### config.mk
export PLATFORM = ihp-sg13g2
export DESIGN_NAME = writeback_register_file_flat
export DESIGN_NICKNAME = d
export VERILOG_FILES = /design/src/rtl/writeback_register_file_if.sv /design/src/rtl/writeback_register_file.sv /design/src/flat_wrapper.sv
export SDC_FILE = /design/constraint.sdc
export NUM_CORES = 2
export LEC_CHECK = 0
export BUFFER_PORTS_ARGS = -buffer_cell sg13g2_buf_2
export CAP_MARGIN = 20
export CORE_MARGIN = 20
export CORE_UTILIZATION = 56
export DETAILED_ROUTE_END_ITERATION = 10
export PLACE_DENSITY = 0.79
export SLEW_MARGIN = 40
export SYNTH_ARGS = -nofsm -noshare
export SYNTH_HDL_FRONTEND = slang
export SYNTH_SLANG_ARGS = --single-unit
### constraint.sdc
create_clock -name clk_i -period 1.9 [get_ports clk_i]
set_input_delay 0.38 -clock clk_i [delete_from_list [all_inputs] [get_ports clk_i]]
set_output_delay 0.38 -clock clk_i [all_outputs]
set_load 0.01 [all_outputs]
### src/rtl/writeback_register_file_if.sv
// Signal bundle between the MEM/WB pipeline boundary and the writeback register file.
// Also carries a retired-counter preload used by debug and test access.
interface writeback_register_file_if;
    logic        wb_valid_i;
    logic [31:0] data_read_i;
    logic [31:0] alu_result_i;
    logic [31:0] pc_plus4_i;
    logic [4:0]  write_reg_i;
    logic [1:0]  mem_to_reg_i;
    logic        reg_write_i;
    logic [2:0]  load_type_i;
    logic [4:0]  rs1_addr_i;
    logic [4:0]  rs2_addr_i;
    logic        cnt_load_i;
    logic [31:0] cnt_load_val_i;
    logic [31:0] rs1_data_o;
    logic [31:0] rs2_data_o;
    logic [31:0] wb_data_o;
    logic        wb_we_o;
    logic [31:0] retired_count_o;

    modport master (
        output wb_valid_i, data_read_i, alu_result_i, pc_plus4_i, write_reg_i,
               mem_to_reg_i, reg_write_i, load_type_i, rs1_addr_i, rs2_addr_i,
               cnt_load_i, cnt_load_val_i,
        input  rs1_data_o, rs2_data_o, wb_data_o, wb_we_o, retired_count_o
    );

    modport slave (
        input  wb_valid_i, data_read_i, alu_result_i, pc_plus4_i, write_reg_i,
               mem_to_reg_i, reg_write_i, load_type_i, rs1_addr_i, rs2_addr_i,
               cnt_load_i, cnt_load_val_i,
        output rs1_data_o, rs2_data_o, wb_data_o, wb_we_o, retired_count_o
    );
endinterface

### src/rtl/writeback_register_file.sv
// RV32I writeback stage: load alignment, writeback select, 32x32 register file
// with write-through bypass on both read ports, and a retired-instruction counter.
module writeback_register_file (
    input  logic                        clk_i,
    input  logic                        reset_i,
    writeback_register_file_if.slave    bus
);
    localparam logic [2:0] LD_LB  = 3'b000;
    localparam logic [2:0] LD_LH  = 3'b001;
    localparam logic [2:0] LD_LW  = 3'b010;
    localparam logic [2:0] LD_LBU = 3'b100;
    localparam logic [2:0] LD_LHU = 3'b101;

    localparam logic [1:0] WB_ALU  = 2'b00;
    localparam logic [1:0] WB_LOAD = 2'b01;
    localparam logic [1:0] WB_LINK = 2'b10;

    logic [31:0] regs_q [32];
    logic [31:0] regs_d [32];
    logic [31:0] retired_count_q;
    logic [31:0] retired_count_d;

    logic [7:0]  ld_byte;
    logic [15:0] ld_half;
    logic [31:0] ld_data;
    logic [31:0] wb_data;
    logic        wb_we;
    logic [31:0] rs1_data;
    logic [31:0] rs2_data;

    always_comb begin
        ld_byte = 8'h00;
        case (bus.alu_result_i[1:0])
            2'd0:    ld_byte = bus.data_read_i[7:0];
            2'd1:    ld_byte = bus.data_read_i[15:8];
            2'd2:    ld_byte = bus.data_read_i[23:16];
            default: ld_byte = bus.data_read_i[31:24];
        endcase
        // Misaligned halfwords are not trapped; only bit 1 picks the half.
        ld_half = bus.alu_result_i[1] ? bus.data_read_i[31:16] : bus.data_read_i[15:0];

        ld_data = 32'h0;
        case (bus.load_type_i)
            LD_LB:   ld_data = {{24{ld_byte[7]}}, ld_byte};
            LD_LH:   ld_data = {{16{ld_half[15]}}, ld_half};
            LD_LW:   ld_data = bus.data_read_i;
            LD_LBU:  ld_data = {24'h0, ld_byte};
            LD_LHU:  ld_data = {16'h0, ld_half};
            default: ld_data = 32'h0;
        endcase
    end

    always_comb begin
        wb_data = 32'h0;
        case (bus.mem_to_reg_i)
            WB_ALU:  wb_data = bus.alu_result_i;
            WB_LOAD: wb_data = ld_data;
            WB_LINK: wb_data = bus.pc_plus4_i;
            default: wb_data = 32'h0;
        endcase

        wb_we = bus.wb_valid_i & bus.reg_write_i & (bus.write_reg_i != 5'd0)
              & (bus.mem_to_reg_i != 2'b11) & ~reset_i;
    end

    always_comb begin
        for (int i = 0; i < 32; i++) begin
            regs_d[i] = regs_q[i];
        end
        if (reset_i) begin
            for (int i = 0; i < 32; i++) begin
                regs_d[i] = 32'h0;
            end
        end else if (wb_we) begin
            for (int i = 1; i < 32; i++) begin
                if (bus.write_reg_i == i[4:0]) begin
                    regs_d[i] = wb_data;
                end
            end
        end
        regs_d[0] = 32'h0;
    end

    always_comb begin
        retired_count_d = retired_count_q;
        if (reset_i) begin
            retired_count_d = 32'h0;
        end else if (bus.cnt_load_i) begin
            retired_count_d = bus.cnt_load_val_i;
        end else if (bus.wb_valid_i) begin
            retired_count_d = retired_count_q + 32'd1;
        end
    end

    // Bypass requires wb_we, which already excludes x0 and reset.
    always_comb begin
        rs1_data = 32'h0;
        rs2_data = 32'h0;
        if (!reset_i) begin
            if (wb_we && (bus.rs1_addr_i == bus.write_reg_i)) begin
                rs1_data = wb_data;
            end else if (bus.rs1_addr_i != 5'd0) begin
                rs1_data = regs_q[bus.rs1_addr_i];
            end
            if (wb_we && (bus.rs2_addr_i == bus.write_reg_i)) begin
                rs2_data = wb_data;
            end else if (bus.rs2_addr_i != 5'd0) begin
                rs2_data = regs_q[bus.rs2_addr_i];
            end
        end
    end

    always_ff @(posedge clk_i) begin
        for (int i = 0; i < 32; i++) begin
            regs_q[i] <= regs_d[i];
        end
        retired_count_q <= retired_count_d;
    end

    assign bus.rs1_data_o      = rs1_data;
    assign bus.rs2_data_o      = rs2_data;
    assign bus.wb_data_o       = wb_data;
    assign bus.wb_we_o         = wb_we;
    assign bus.retired_count_o = retired_count_q;
endmodule

### src/flat_wrapper.sv
// flat-port wrapper written by rule: the top's interface ports become plain ports
module writeback_register_file_flat 
  (clk_i, reset_i, bus_wb_valid_i, bus_data_read_i, bus_alu_result_i, bus_pc_plus4_i, bus_write_reg_i, bus_mem_to_reg_i, bus_reg_write_i, bus_load_type_i, bus_rs1_addr_i, bus_rs2_addr_i, bus_cnt_load_i, bus_cnt_load_val_i, bus_rs1_data_o, bus_rs2_data_o, bus_wb_data_o, bus_wb_we_o, bus_retired_count_o);
  writeback_register_file_if bus_i ();
  input  logic clk_i;
  input  logic reset_i;
  input wire logic [$bits(bus_i.wb_valid_i)-1:0] bus_wb_valid_i;
  input wire logic [$bits(bus_i.data_read_i)-1:0] bus_data_read_i;
  input wire logic [$bits(bus_i.alu_result_i)-1:0] bus_alu_result_i;
  input wire logic [$bits(bus_i.pc_plus4_i)-1:0] bus_pc_plus4_i;
  input wire logic [$bits(bus_i.write_reg_i)-1:0] bus_write_reg_i;
  input wire logic [$bits(bus_i.mem_to_reg_i)-1:0] bus_mem_to_reg_i;
  input wire logic [$bits(bus_i.reg_write_i)-1:0] bus_reg_write_i;
  input wire logic [$bits(bus_i.load_type_i)-1:0] bus_load_type_i;
  input wire logic [$bits(bus_i.rs1_addr_i)-1:0] bus_rs1_addr_i;
  input wire logic [$bits(bus_i.rs2_addr_i)-1:0] bus_rs2_addr_i;
  input wire logic [$bits(bus_i.cnt_load_i)-1:0] bus_cnt_load_i;
  input wire logic [$bits(bus_i.cnt_load_val_i)-1:0] bus_cnt_load_val_i;
  output wire logic [$bits(bus_i.rs1_data_o)-1:0] bus_rs1_data_o;
  output wire logic [$bits(bus_i.rs2_data_o)-1:0] bus_rs2_data_o;
  output wire logic [$bits(bus_i.wb_data_o)-1:0] bus_wb_data_o;
  output wire logic [$bits(bus_i.wb_we_o)-1:0] bus_wb_we_o;
  output wire logic [$bits(bus_i.retired_count_o)-1:0] bus_retired_count_o;
  assign bus_i.wb_valid_i = bus_wb_valid_i;
  assign bus_i.data_read_i = bus_data_read_i;
  assign bus_i.alu_result_i = bus_alu_result_i;
  assign bus_i.pc_plus4_i = bus_pc_plus4_i;
  assign bus_i.write_reg_i = bus_write_reg_i;
  assign bus_i.mem_to_reg_i = bus_mem_to_reg_i;
  assign bus_i.reg_write_i = bus_reg_write_i;
  assign bus_i.load_type_i = bus_load_type_i;
  assign bus_i.rs1_addr_i = bus_rs1_addr_i;
  assign bus_i.rs2_addr_i = bus_rs2_addr_i;
  assign bus_i.cnt_load_i = bus_cnt_load_i;
  assign bus_i.cnt_load_val_i = bus_cnt_load_val_i;
  assign bus_rs1_data_o = bus_i.rs1_data_o;
  assign bus_rs2_data_o = bus_i.rs2_data_o;
  assign bus_wb_data_o = bus_i.wb_data_o;
  assign bus_wb_we_o = bus_i.wb_we_o;
  assign bus_retired_count_o = bus_i.retired_count_o;
  writeback_register_file u_core (.clk_i(clk_i), .reset_i(reset_i), .bus(bus_i));
endmodule
### ihp-sg13g2_excerpts/config.mk
# From ihp-sg13g2/config.mk (excerpt)
# The design's config.mk overrides what is set with ?=.
export DONT_USE_CELLS += \
sg13g2_lgcp_1 \
sg13g2_sighold \
sg13g2_slgcp_1 \
sg13g2_dfrbp_2
export IO_PLACER_V ?= Metal2
export IO_PLACER_H ?= Metal3
export CORE_MARGIN ?= 17.5
export PLACE_DENSITY ?= 0.65
export MIN_ROUTING_LAYER    ?= Metal2
export MAX_ROUTING_LAYER    ?= Metal5
### ihp-sg13g2_excerpts/tech.lef
# From ihp-sg13g2/lef/sg13g2_tech.lef (excerpt)
LAYER Metal1
  TYPE ROUTING ;
  DIRECTION HORIZONTAL ;
  PITCH 0.42 ;
  WIDTH 0.16 ;
END Metal1
LAYER Metal2
  TYPE ROUTING ;
  DIRECTION VERTICAL ;
  PITCH 0.48 ;
  WIDTH 0.20 ;
END Metal2
LAYER Metal3
  TYPE ROUTING ;
  DIRECTION HORIZONTAL ;
  PITCH 0.42 ;
  WIDTH 0.20 ;
END Metal3
LAYER Metal4
  TYPE ROUTING ;
  DIRECTION VERTICAL ;
  PITCH 0.48 ;
  WIDTH 0.20 ;
END Metal4
LAYER Metal5
  TYPE ROUTING ;
  DIRECTION HORIZONTAL ;
  PITCH 0.42 ;
  WIDTH 0.20 ;
END Metal5
# From ihp-sg13g2/lef/sg13g2_stdcell.lef (excerpt)
SITE CoreSite
  CLASS CORE ;
  SIZE 0.48 BY 3.78 ;
END CoreSite
### ihp-sg13g2_excerpts/setRC.tcl
# From ihp-sg13g2/setRC.tcl (excerpt)
# kohm/um and pF/um, for estimates until the routed wires are extracted.
set_layer_rc -layer Metal2 -resistance 2.53519E-03 -capacitance 1.69121E-04
set_layer_rc -layer Metal3 -resistance 1.54329E-03 -capacitance 1.82832E-04
set_layer_rc -layer Metal4 -resistance 6.31424E-04 -capacitance 1.66454E-04
set_layer_rc -layer Metal5 -resistance 6.84051E-04 -capacitance 8.57431E-05
set_wire_rc -signal -resistance 2.07259E-03 -capacitance 1.73072E-04
set_wire_rc -clock -resistance 2.48603E-03 -capacitance 1.44812E-04
### ihp-sg13g2_excerpts/cells.lib
/* Excerpt of the cell library that the flow read, with its values unchanged. Cells: for some kinds
   of gate, the type with the most total area after synthesis. It also covers part of the worst
   setup path after layout. Delay tables are given for some arcs of that path. Where several tables
   fit an arc's edges, the slowest sets its delay; tables that set no delay on this path are left
   out. Everything else is left out. */
/* ihp-sg13g2/lib/sg13g2_stdcell_typ_1p20V_25C.lib */
library (sg13g2_stdcell_typ_1p20V_25C) {
  delay_model : table_lookup;
  capacitive_load_unit (1,pf);
  leakage_power_unit : "1pW";
  time_unit : "1ns";
  voltage_unit : "1V";
  nom_temperature : 25;
  nom_voltage : 1.2;
  operating_conditions (sg13g2_stdcell_typ_1p20V_25C) {
    process : 1;
    temperature : 25;
    voltage : 1.2;
  }
  lu_table_template (TIMING_DELAY_7x7ds1) {
    variable_1 : input_net_transition;
    variable_2 : total_output_net_capacitance;
  }
  cell (sg13g2_a21oi_1) {
    area : 9.072;
    pin (Y) {
      direction : "output";
      function : "!((A1*A2)+B1)";
      max_capacitance : 0.3;
      timing () {
        related_pin : "B1";
        timing_sense : negative_unate;
        timing_type : combinational;
        when : "(A1 * !A2)";
        cell_fall (TIMING_DELAY_7x7ds1) {
          index_1 ("0.0186, 0.0966, 0.174, 0.3294, 0.6408, 1.263, 2.5074");
          index_2 ("0.001, 0.0234, 0.039, 0.0648, 0.108, 0.18, 0.3");
          values ( \
            "0.0222611, 0.0743531, 0.10908, 0.166455, 0.262454, 0.422416, 0.68893", \
            "0.0440485, 0.120523, 0.158282, 0.216673, 0.31273, 0.47274, 0.739557", \
            "0.0556424, 0.155019, 0.199287, 0.263072, 0.361697, 0.521813, 0.78804", \
            "0.0705636, 0.206756, 0.263456, 0.340963, 0.451861, 0.618426, 0.885465", \
            "0.0902977, 0.282609, 0.35997, 0.462048, 0.600134, 0.793414, 1.07854", \
            "0.11463, 0.387467, 0.498386, 0.638619, 0.826027, 1.07259, 1.41312", \
            "0.142128, 0.521548, 0.682962, 0.887897, 1.14802, 1.48885, 1.93339" \
          );
        }
      }
    }
    pin (A1) {
      direction : "input";
      capacitance : 0.00301392;
      rise_capacitance : 0.00298592;
      fall_capacitance : 0.00304192;
    }
    pin (A2) {
      direction : "input";
      capacitance : 0.00304949;
      rise_capacitance : 0.00309582;
      fall_capacitance : 0.00300316;
    }
    pin (B1) {
      direction : "input";
      capacitance : 0.00287829;
      rise_capacitance : 0.0029488;
      fall_capacitance : 0.00280779;
    }
  }
  cell (sg13g2_buf_2) {
    area : 9.072;
    pin (X) {
      direction : "output";
      function : "A";
      max_capacitance : 0.6;
      timing () {
        related_pin : "A";
        timing_sense : positive_unate;
        timing_type : combinational;
        cell_rise (TIMING_DELAY_7x7ds1) {
          index_1 ("0.0186, 0.0966, 0.174, 0.3294, 0.6408, 1.263, 2.5074");
          index_2 ("0.001, 0.0468, 0.078, 0.1296, 0.216, 0.36, 0.6");
          values ( \
            "0.0560683, 0.126202, 0.169967, 0.241918, 0.362315, 0.562233, 0.895548", \
            "0.0935084, 0.164723, 0.20844, 0.280341, 0.400506, 0.601202, 0.934418", \
            "0.117733, 0.190429, 0.234213, 0.306203, 0.42641, 0.626761, 0.960431", \
            "0.152792, 0.229717, 0.272788, 0.344359, 0.46425, 0.664215, 0.997503", \
            "0.200937, 0.287749, 0.330368, 0.401223, 0.520785, 0.719891, 1.05289", \
            "0.26609, 0.368462, 0.411913, 0.48229, 0.601108, 0.800279, 1.13212", \
            "0.354724, 0.48041, 0.528316, 0.600564, 0.719995, 0.917843, 1.24889" \
          );
        }
      }
    }
    pin (A) {
      direction : "input";
      capacitance : 0.00261926;
      rise_capacitance : 0.002663;
      fall_capacitance : 0.00257552;
    }
  }
  cell (sg13g2_buf_4) {
    area : 14.5152;
    cell_leakage_power : 337.354;
    pin (X) {
      direction : "output";
      function : "A";
      max_capacitance : 1.2;
    }
    pin (A) {
      direction : "input";
      capacitance : 0.00370215;
      rise_capacitance : 0.0038592;
      fall_capacitance : 0.00354511;
    }
  }
  cell (sg13g2_dfrbpq_1) {
    area : 48.9888;
    cell_leakage_power : 510.516;
    pin (Q) {
      direction : "output";
      function : "IQ";
      max_capacitance : 0.3;
    }
    pin (CLK) {
      direction : "input";
      capacitance : 0.00276968;
      rise_capacitance : 0.00296935;
      fall_capacitance : 0.00253673;
    }
    pin (D) {
      direction : "input";
      capacitance : 0.00141962;
      rise_capacitance : 0.00140953;
      fall_capacitance : 0.00142972;
    }
    pin (RESET_B) {
      direction : "input";
      capacitance : 0.00508666;
      rise_capacitance : 0.00509659;
      fall_capacitance : 0.00507838;
    }
    ff (IQ,IQN) {
      clear : "RESET_B'";
      clocked_on : "CLK";
      next_state : "D";
    }
  }
  cell (sg13g2_mux4_1) {
    area : 38.1024;
    cell_leakage_power : 464.975;
    pin (X) {
      direction : "output";
      function : "(A0*(!S0*!S1))+(A1*(S0*!S1))+(A2*(!S0*S1))+(A3*(S0*S1))";
      max_capacitance : 0.3;
    }
    pin (A0) {
      direction : "input";
      capacitance : 0.0027824;
      rise_capacitance : 0.00282588;
      fall_capacitance : 0.00273892;
    }
    pin (A1) {
      direction : "input";
      capacitance : 0.00275974;
      rise_capacitance : 0.00280055;
      fall_capacitance : 0.00271894;
    }
    pin (A2) {
      direction : "input";
      capacitance : 0.00278105;
      rise_capacitance : 0.0028228;
      fall_capacitance : 0.0027393;
    }
    pin (A3) {
      direction : "input";
      capacitance : 0.00284281;
      rise_capacitance : 0.00288339;
      fall_capacitance : 0.00280222;
    }
    pin (S0) {
      direction : "input";
      capacitance : 0.00824878;
      rise_capacitance : 0.00983066;
      fall_capacitance : 0.0066669;
    }
    pin (S1) {
      direction : "input";
      capacitance : 0.00501805;
      rise_capacitance : 0.0050733;
      fall_capacitance : 0.0049628;
    }
  }
  cell (sg13g2_nor2_1) {
    area : 7.2576;
    cell_leakage_power : 82.9235;
    pin (Y) {
      direction : "output";
      function : "!(A+B)";
      max_capacitance : 0.3;
    }
    pin (A) {
      direction : "input";
      capacitance : 0.00304068;
      rise_capacitance : 0.00301218;
      fall_capacitance : 0.00306918;
    }
    pin (B) {
      direction : "input";
      capacitance : 0.00291906;
      rise_capacitance : 0.00299277;
      fall_capacitance : 0.00284534;
    }
  }
}
== Yosys cells after proc, flatten, opt, wreduce, memory -nomap -nowiden ==
Memory sizes are Yosys's and may differ from the RTL's.
Cells that the tools add are included.
Widths: inputs -> output; s select.
Cells by class
  muxes and demuxes: 45
  equal/unequal tests: 104
  bitwise operators: 5
  reductions and logical operators: 40
  add/subtract/negate cells: 1
Operator list (number)
  $mux 992: 2
  $mux 32: 39
  $pmux 32 s5: 1
  $pmux 32 s3: 1
  $ne 3x3->1 const B: 31
  $eq 5x5->1 const B: 16
  $ne 2x2->1 const B: 32
  $reduce_and 2->1: 31
  $eq 5x4->1 const B: 8
  $add 32x1->32 const B: 1
  $pmux 8 s3: 1
  $eq 5x3->1 const B: 4
  $mux 16: 1
  $reduce_bool 5->1: 3
  $eq 5x2->1 const B: 2
  $eq 5x5->1: 2
  $eq 3x3->1 const B: 2
  $eq 5x1->1 const B: 1
  $and 1x1->1: 4
  $eq 2x1->1 const B: 2
  $eq 2x2->1 const B: 2
  $logic_not 2->1: 2
  $eq 3x1->1 const B: 1
  $eq 3x2->1 const B: 1
  other kinds (4): 5
Word-level totals
  bits of input ports: 153
  register bits after elaboration: 32
  memory bits (writable): 1024
  logic and storage cells: 197
  memories kept: 1
  output and inout bits: 129
Memories
  u_core.regs_q: depth 32, width 32, rd ports 2, clocked after memory_dff 0, wr ports 32, line writeback_register_file.sv:18  | logic [31:0] regs_q [32];

== Depth between registers and ports, before layout ==
  depth in word-level cells: 7
  depth in mapped cells: 13
  depth with buffers taken out: 6

== Worst setup path after synthesis ==
OpenSTA, ideal clock, no wires.
  path type: input-to-output
  from: input bus_rs2_addr_i[2]
  to: output bus_rs2_data_o[23]
  slack: -7 ps
  arrival: 1527 ps
  data required time: 1520 ps
  stages on the path: 8
  cells stage by stage: buf_2 buf_8 buf_4 buf_2 mux4_1 mux4_1 nand2_1 nand3_1
Between the ends
  cells in the longest elaborated chain, start to end: 4
RTL lines
  start, declared: line flat_wrapper.sv:16  | input wire logic [$bits(bus_i.rs2_addr_i)-1:0] bus_rs2_addr_i;
  $mem_v2 32x32, or another cell as far along
  $mux 32 or $logic_and 1x1->1 (tied branches): line writeback_register_file.sv:107, writeback_register_file.sv:105
  $mux 32 *: line writeback_register_file.sv:105  | if (wb_we && (bus.rs2_addr_i == bus.write_reg_i)) begin
  $mux 32 *: line writeback_register_file.sv:99  | if (!reset_i) begin
  end, declared: line flat_wrapper.sv:20  | output wire logic [$bits(bus_i.rs2_data_o)-1:0] bus_rs2_data_o;
Every way passes the cells marked *; elsewhere a longest branch is shown, timed or not.

== Final worst setup path ==
  from: input bus_rs1_addr_i[2]
  to: output bus_rs1_data_o[28]
Between the ends
  cells in the longest elaborated chain, start to end: 4
RTL lines
  start, declared: line flat_wrapper.sv:15  | input wire logic [$bits(bus_i.rs1_addr_i)-1:0] bus_rs1_addr_i;
  $mem_v2 32x32, or another cell as far along
  $mux 32 or $logic_and 1x1->1 (tied branches): line writeback_register_file.sv:102, writeback_register_file.sv:100
  $mux 32 *: line writeback_register_file.sv:100  | if (wb_we && (bus.rs1_addr_i == bus.write_reg_i)) begin
  $mux 32 *: line writeback_register_file.sv:99
  end, declared: line flat_wrapper.sv:19  | output wire logic [$bits(bus_i.rs1_data_o)-1:0] bus_rs1_data_o;
Marked as above.

== Use of the excerpt's cells after synthesis ==
Instances and area
  dfrbpq_1: number 1024, area 50164.5 um^2
  mux4_1: number 467, area 17793.8 um^2
  nor2_1: number 907, area 6582.6 um^2
  buf_4: number 202, area 2932.1 um^2
  buf_2: number 192, area 1741.8 um^2
  a21oi_1: number 155, area 1406.2 um^2
  other types (37): number 2495, area 31735.2 um^2
  all cells: number 5442, area 112356.2 um^2

== Worst setup path after layout, arc by arc ==
With extracted wires. A load is pins plus wire; the timer also models wire resistance, so a delay can differ from the table's value at that load.
Start of the path
  path type: input-to-output
  arrival at the input port: 0.3800 ns
Arcs
  buf_16: timing arc A->X, edge in and out fall->fall, wire delay to the input 0.0003 ns, input transition 0.0006 ns, load capacitance 0.0566 pF, cell delay 0.0636 ns, output arrival 0.4438 ns
  buf_16: timing arc A->X, edge in and out fall->fall, wire delay to the input 0.0032 ns, input transition 0.0256 ns, load capacitance 0.1003 pF, cell delay 0.0831 ns, output arrival 0.5301 ns
  buf_16: timing arc A->X, edge in and out fall->fall, wire delay to the input 0.0037 ns, input transition 0.0344 ns, load capacitance 0.0395 pF, cell delay 0.0772 ns, output arrival 0.6110 ns
  buf_16: timing arc A->X, edge in and out fall->fall, wire delay to the input 0.0017 ns, input transition 0.0236 ns, load capacitance 0.0586 pF, cell delay 0.0753 ns, output arrival 0.6880 ns
  buf_16: timing arc A->X, edge in and out fall->fall, wire delay to the input 0.0014 ns, input transition 0.0264 ns, load capacitance 0.0212 pF, cell delay 0.0704 ns, output arrival 0.7598 ns
  buf_16: timing arc A->X, edge in and out fall->fall, wire delay to the input 0.0003 ns, input transition 0.0202 ns, load capacitance 0.0393 pF, cell delay 0.0705 ns, output arrival 0.8306 ns
  buf_8: timing arc A->X, edge in and out fall->fall, wire delay to the input 0.0006 ns, input transition 0.0231 ns, load capacitance 0.0237 pF, cell delay 0.0730 ns, output arrival 0.9042 ns
  buf_16: timing arc A->X, edge in and out fall->fall, wire delay to the input 0.0006 ns, input transition 0.0241 ns, load capacitance 0.0681 pF, cell delay 0.0766 ns, output arrival 0.9814 ns
  mux4_1: timing arc S0->X, edge in and out fall->rise, wire delay to the input 0.0034 ns, input transition 0.0284 ns, load capacitance 0.0176 pF, cell delay 0.2400 ns, output arrival 1.2248 ns
  o21ai_1: timing arc A2->Y, edge in and out rise->fall, wire delay to the input 0.0005 ns, input transition 0.0905 ns, load capacitance 0.0101 pF, cell delay 0.1034 ns, output arrival 1.3286 ns
  a221oi_1: timing arc B1->Y, edge in and out fall->rise, wire delay to the input 0.0002 ns, input transition 0.0799 ns, load capacitance 0.0312 pF, cell delay 0.3878 ns, output arrival 1.7166 ns
  a21oi_1: timing arc B1->Y, edge in and out rise->fall, wire delay to the input 0.0012 ns, input transition 0.4391 ns, load capacitance 0.0095 pF, cell delay 0.1367 ns, output arrival 1.8545 ns
  a21oi_2: timing arc A2->Y, edge in and out fall->rise, wire delay to the input 0.0001 ns, input transition 0.1183 ns, load capacitance 0.0039 pF, cell delay 0.0920 ns, output arrival 1.9466 ns
  buf_2: timing arc A->X, edge in and out rise->rise, wire delay to the input 0.0000 ns, input transition 0.0520 ns, load capacitance 0.0220 pF, cell delay 0.1041 ns, output arrival 2.0508 ns
At the end point
  arrival: 2.0514 ns
  data required time: 1.5200 ns
  slack: -0.5314 ns

==> out/results.ini <==
[drt]
vias = 59600
routed_wirelength_mm = 367.6
routed_via_density = 7.689
wl_per_cell_um = 47.43
postRouteAntennaNets = 0
drc = 0
first_pass_iters = 6
first_iter_violations = 6743

[clock_network]
cts_sinks = 1024
cts_buffers = 177
cts_tree = done
clockRootBuffer = buf_16
clk_path_buf_depth = 4
worst_setup_hold_path_clk_slew_ns = 0.02
clock_latency_ns = 0.42
h-tree-depth = 5

[floorplanning]
die_h_um = 487.9
die-area_um2 = 238100
ios = 282
fp.dieW_um = 487.9
core_area_um2 = 197800
taps = 0
initial_core_util_pct = 56.79
rows = 117

[placement]
place.gp.congestion = 0.5788
dpl.hpwl_mm = 238.7
dpl_cell_area_um2 = 131100
preCtsSetupSlack_ns = -0.9301
port_buffers = 281

[sta]
hold_viol_final = 0
final-setup-viol-count = 130
maxSlewViolCount = 0
slew_headroom_pct = 77.69
fin_worst_skew_ns = 0.001776
setup_ws_ns = -0.5314
worstMarginPinSlew_ns = 0.5595
drv_fanout = 1
rsz0062_at_grt = true
finalSetupTns_ns = -28.07
finalCriticalPeriod_ns = 2.431
period_share_pct = 128.0
fmax_ghz = 0.4113
fin_hold_ws_ns = 0.1502

[worst_setup_path]
required_ns = 1.52
r2r_end = u_core.bus.retired_count_o[24]$_SDFFE_PP0P_
end_kind = output port
r2r_slack_ns = 0.44
crit_path_end = bus_rs1_data_o[28]
critical_path_class = input port to output port
r2r_start = u_core.bus.retired_count_o[1]$_SDFFE_PP0P_
startpoint_type = input port
r2r_cells = 7
crit_start = bus_rs1_addr_i[2]
worst_ep_arrival_time_ns = 2.05
critPathMaxFanout = 7

[final_layout]
antennaDiodeCount = 0
area_growth_pct = 29.97
stdcell_area_um2 = 146000
nets = 7906
drive_above_1_share_pct = 20.38

[logic_synthesis]
syn_area_um2 = 112400
yosysWarnings = 1
ys_ff_latch = 1024
ys_seq_area_share_pct = 44.65
syn_area_per_cell_um2 = 20.65
yosysUniqueCellTypes = 43
syn_inst = 5442

[global_route]
grt_pass1_wl_mm = 474.1
grtUsageTotal_pct = 17.68
grt_max_degree = 17
antenna_found_initial = 0
grt_pass1_vias = 53810
grt-ovfl-total = 0

[run_status]
violations = max-fanout violations, negative setup slack
status = complete, but fails checks

[power_and_ir_drop]
ir_drop_mv = 10.84
leakage_nw = 4766
power_density_nw_per_um2 = 413.3

[min_path]
hp-class = input port to flip-flop

[flow_run]
maxCapViolations = 0

cell usage after synthesis (all sizes together):
| library cell | number | area share, % |
|---|---|---|
| buf | 686 | 8.2 |
| and3 | 8 | 0.090 |
| nand3b | 1 | 0.011 |
| nor3 | 640 | 5.2 |
| nor2b | 41 | 0.34 |
| dfrbpq | 1024 | 45 |
| a21oi | 166 | 1.4 |
| xor2 | 11 | 0.14 |
| nor2 | 915 | 5.9 |
| mux2 | 685 | 11 |
| nor4 | 16 | 0.16 |
| a21o | 30 | 0.34 |
| and4 | 4 | 0.052 |
| or4 | 4 | 0.052 |
| tiehi | 1 | 0.0065 |
| or2 | 12 | 0.097 |
| mux4 | 467 | 16 |
| nand3 | 37 | 0.30 |
| nand2b | 66 | 0.54 |
| a22oi | 61 | 0.59 |
| nand4 | 14 | 0.14 |
| xnor2 | 20 | 0.26 |
| a221oi | 126 | 1.6 |
| or3 | 6 | 0.068 |
| inv | 44 | 0.22 |
| o21ai | 136 | 1.1 |
| and2 | 93 | 0.76 |
| nand2 | 128 | 0.84 |
sequential cells by signal (all words and copies together) (netlist names):
| signal | cells |
|---|---|
| u_core.bus.retired_count_o | 32 |
| u_core.regs_q | 992 |
what timing repair did:
action | 4_1_cts | 5_1_grt
setup buffers | 106 | 87
setup endpoints to repair | 84 | 105
endpoints found under the hold margin | 0 | 4
pin swaps | 132 | 148
resized for setup | 423 | 203
hold buffers | 0 | 4
per-stage QoR:
stage               cells  total power (W)  utilization [%]
finish               7751          0.06035            73.81
global route         7751          0.06117            73.81
CTS                  7685          0.05895            72.69
detailed placement   7415          0.03826            66.24
global placement     7414          0.03809            66.24
floorplan            6465          0.03588                -
logic make-up after synthesis:
logic type / synth area share [%]
XOR/XNOR: 0.4005
AND/OR/NAND/NOR: 14.57
multiplexers: 26.90
flip-flops: 44.65
buffers and inverters: 8.431
AO/OA/AOI/OAI: 5.049
other: 0.006459
area by class of cell:
class,instances,area (µm²)
Inverter,44,263.1
Timing Repair Buffer,1795,26620
Sequential cell,1024,50210
Fill cell,6917,51820
Clock buffer,177,8029
Multi-Input combinational cell,3687,53480
Tie cell,1024,7432
worst max-delay path, cell delays in order:
cell and delay [ns]:
buf_16 0.06, buf_16 0.08, buf_16 0.08, buf_16 0.08
buf_16 0.07, buf_16 0.07, buf_8 0.07, buf_16 0.08
mux4_1 0.24, o21ai_1 0.10, a221oi_1 0.39, a21oi_1 0.14
a21oi_2 0.09, buf_2 0.10
cell usage in the layout, fill, tap and decap left out, drive strengths merged:
| cell | instances |
|---|---|
| tiehi | 1024 |
| nand2 | 128 |
| xor2 | 11 |
| a221oi | 126 |
| and3 | 8 |
| dfrbpq | 1024 |
| or4 | 4 |
| a21oi | 166 |
| dlygate4sd3 | 4 |
| mux2 | 685 |
| and2 | 93 |
| a21o | 30 |
| o21ai | 136 |
| mux4 | 467 |
| nor3 | 640 |
| nand3 | 37 |
| nor2b | 41 |
| nand2b | 66 |
| nor4 | 16 |
| xnor2 | 20 |
| nand4 | 14 |
| nand3b | 1 |
| or3 | 6 |
| or2 | 12 |
| nor2 | 915 |
| buf | 1968 |
| inv | 44 |
| and4 | 4 |
| a22oi | 61 |
routing by layer:
layer,GRT usage [%],wire length (µm),vias to the layer above
Metal3,26.77,148900,6065
Metal4,3.627,57410,298
Metal5,0.4137,3177,-
Metal1,-,-,24690
Metal2,41.59,158100,28550
worst min path at each step:
stage / startpoint / end / slack (ns) / cells past startpoint
CTS: bus_cnt_load_val_i[15] / u_core.bus.retired_count_o[15]$_SDFFE_PP0P_ / 0.04 / 3
global placement: u_core.regs_q[28][24]$_DFFE_PP_ / u_core.regs_q[28][24]$_DFFE_PP_ / 0.31 / 2
detailed placement: u_core.regs_q[26][17]$_DFFE_PP_ / u_core.regs_q[26][17]$_DFFE_PP_ / 0.32 / 2
finish: bus_cnt_load_val_i[23] / u_core.bus.retired_count_o[23]$_SDFFE_PP0P_ / 0.15 / 3
global route: bus_cnt_load_val_i[23] / u_core.bus.retired_count_o[23]$_SDFFE_PP0P_ / 0.06 / 3
floorplan: u_core.regs_q[16][6]$_DFFE_PP_ / u_core.regs_q[16][6]$_DFFE_PP_ / 0.27 / 2
where the power goes:
group          switching (W)  internal [W]
clock network        0.00719        0.0136
logic                0.00378       0.00436
registers           0.000767        0.0307
total                 0.0117        0.0486
Note: power is estimated with default switching activity, not from simulation.
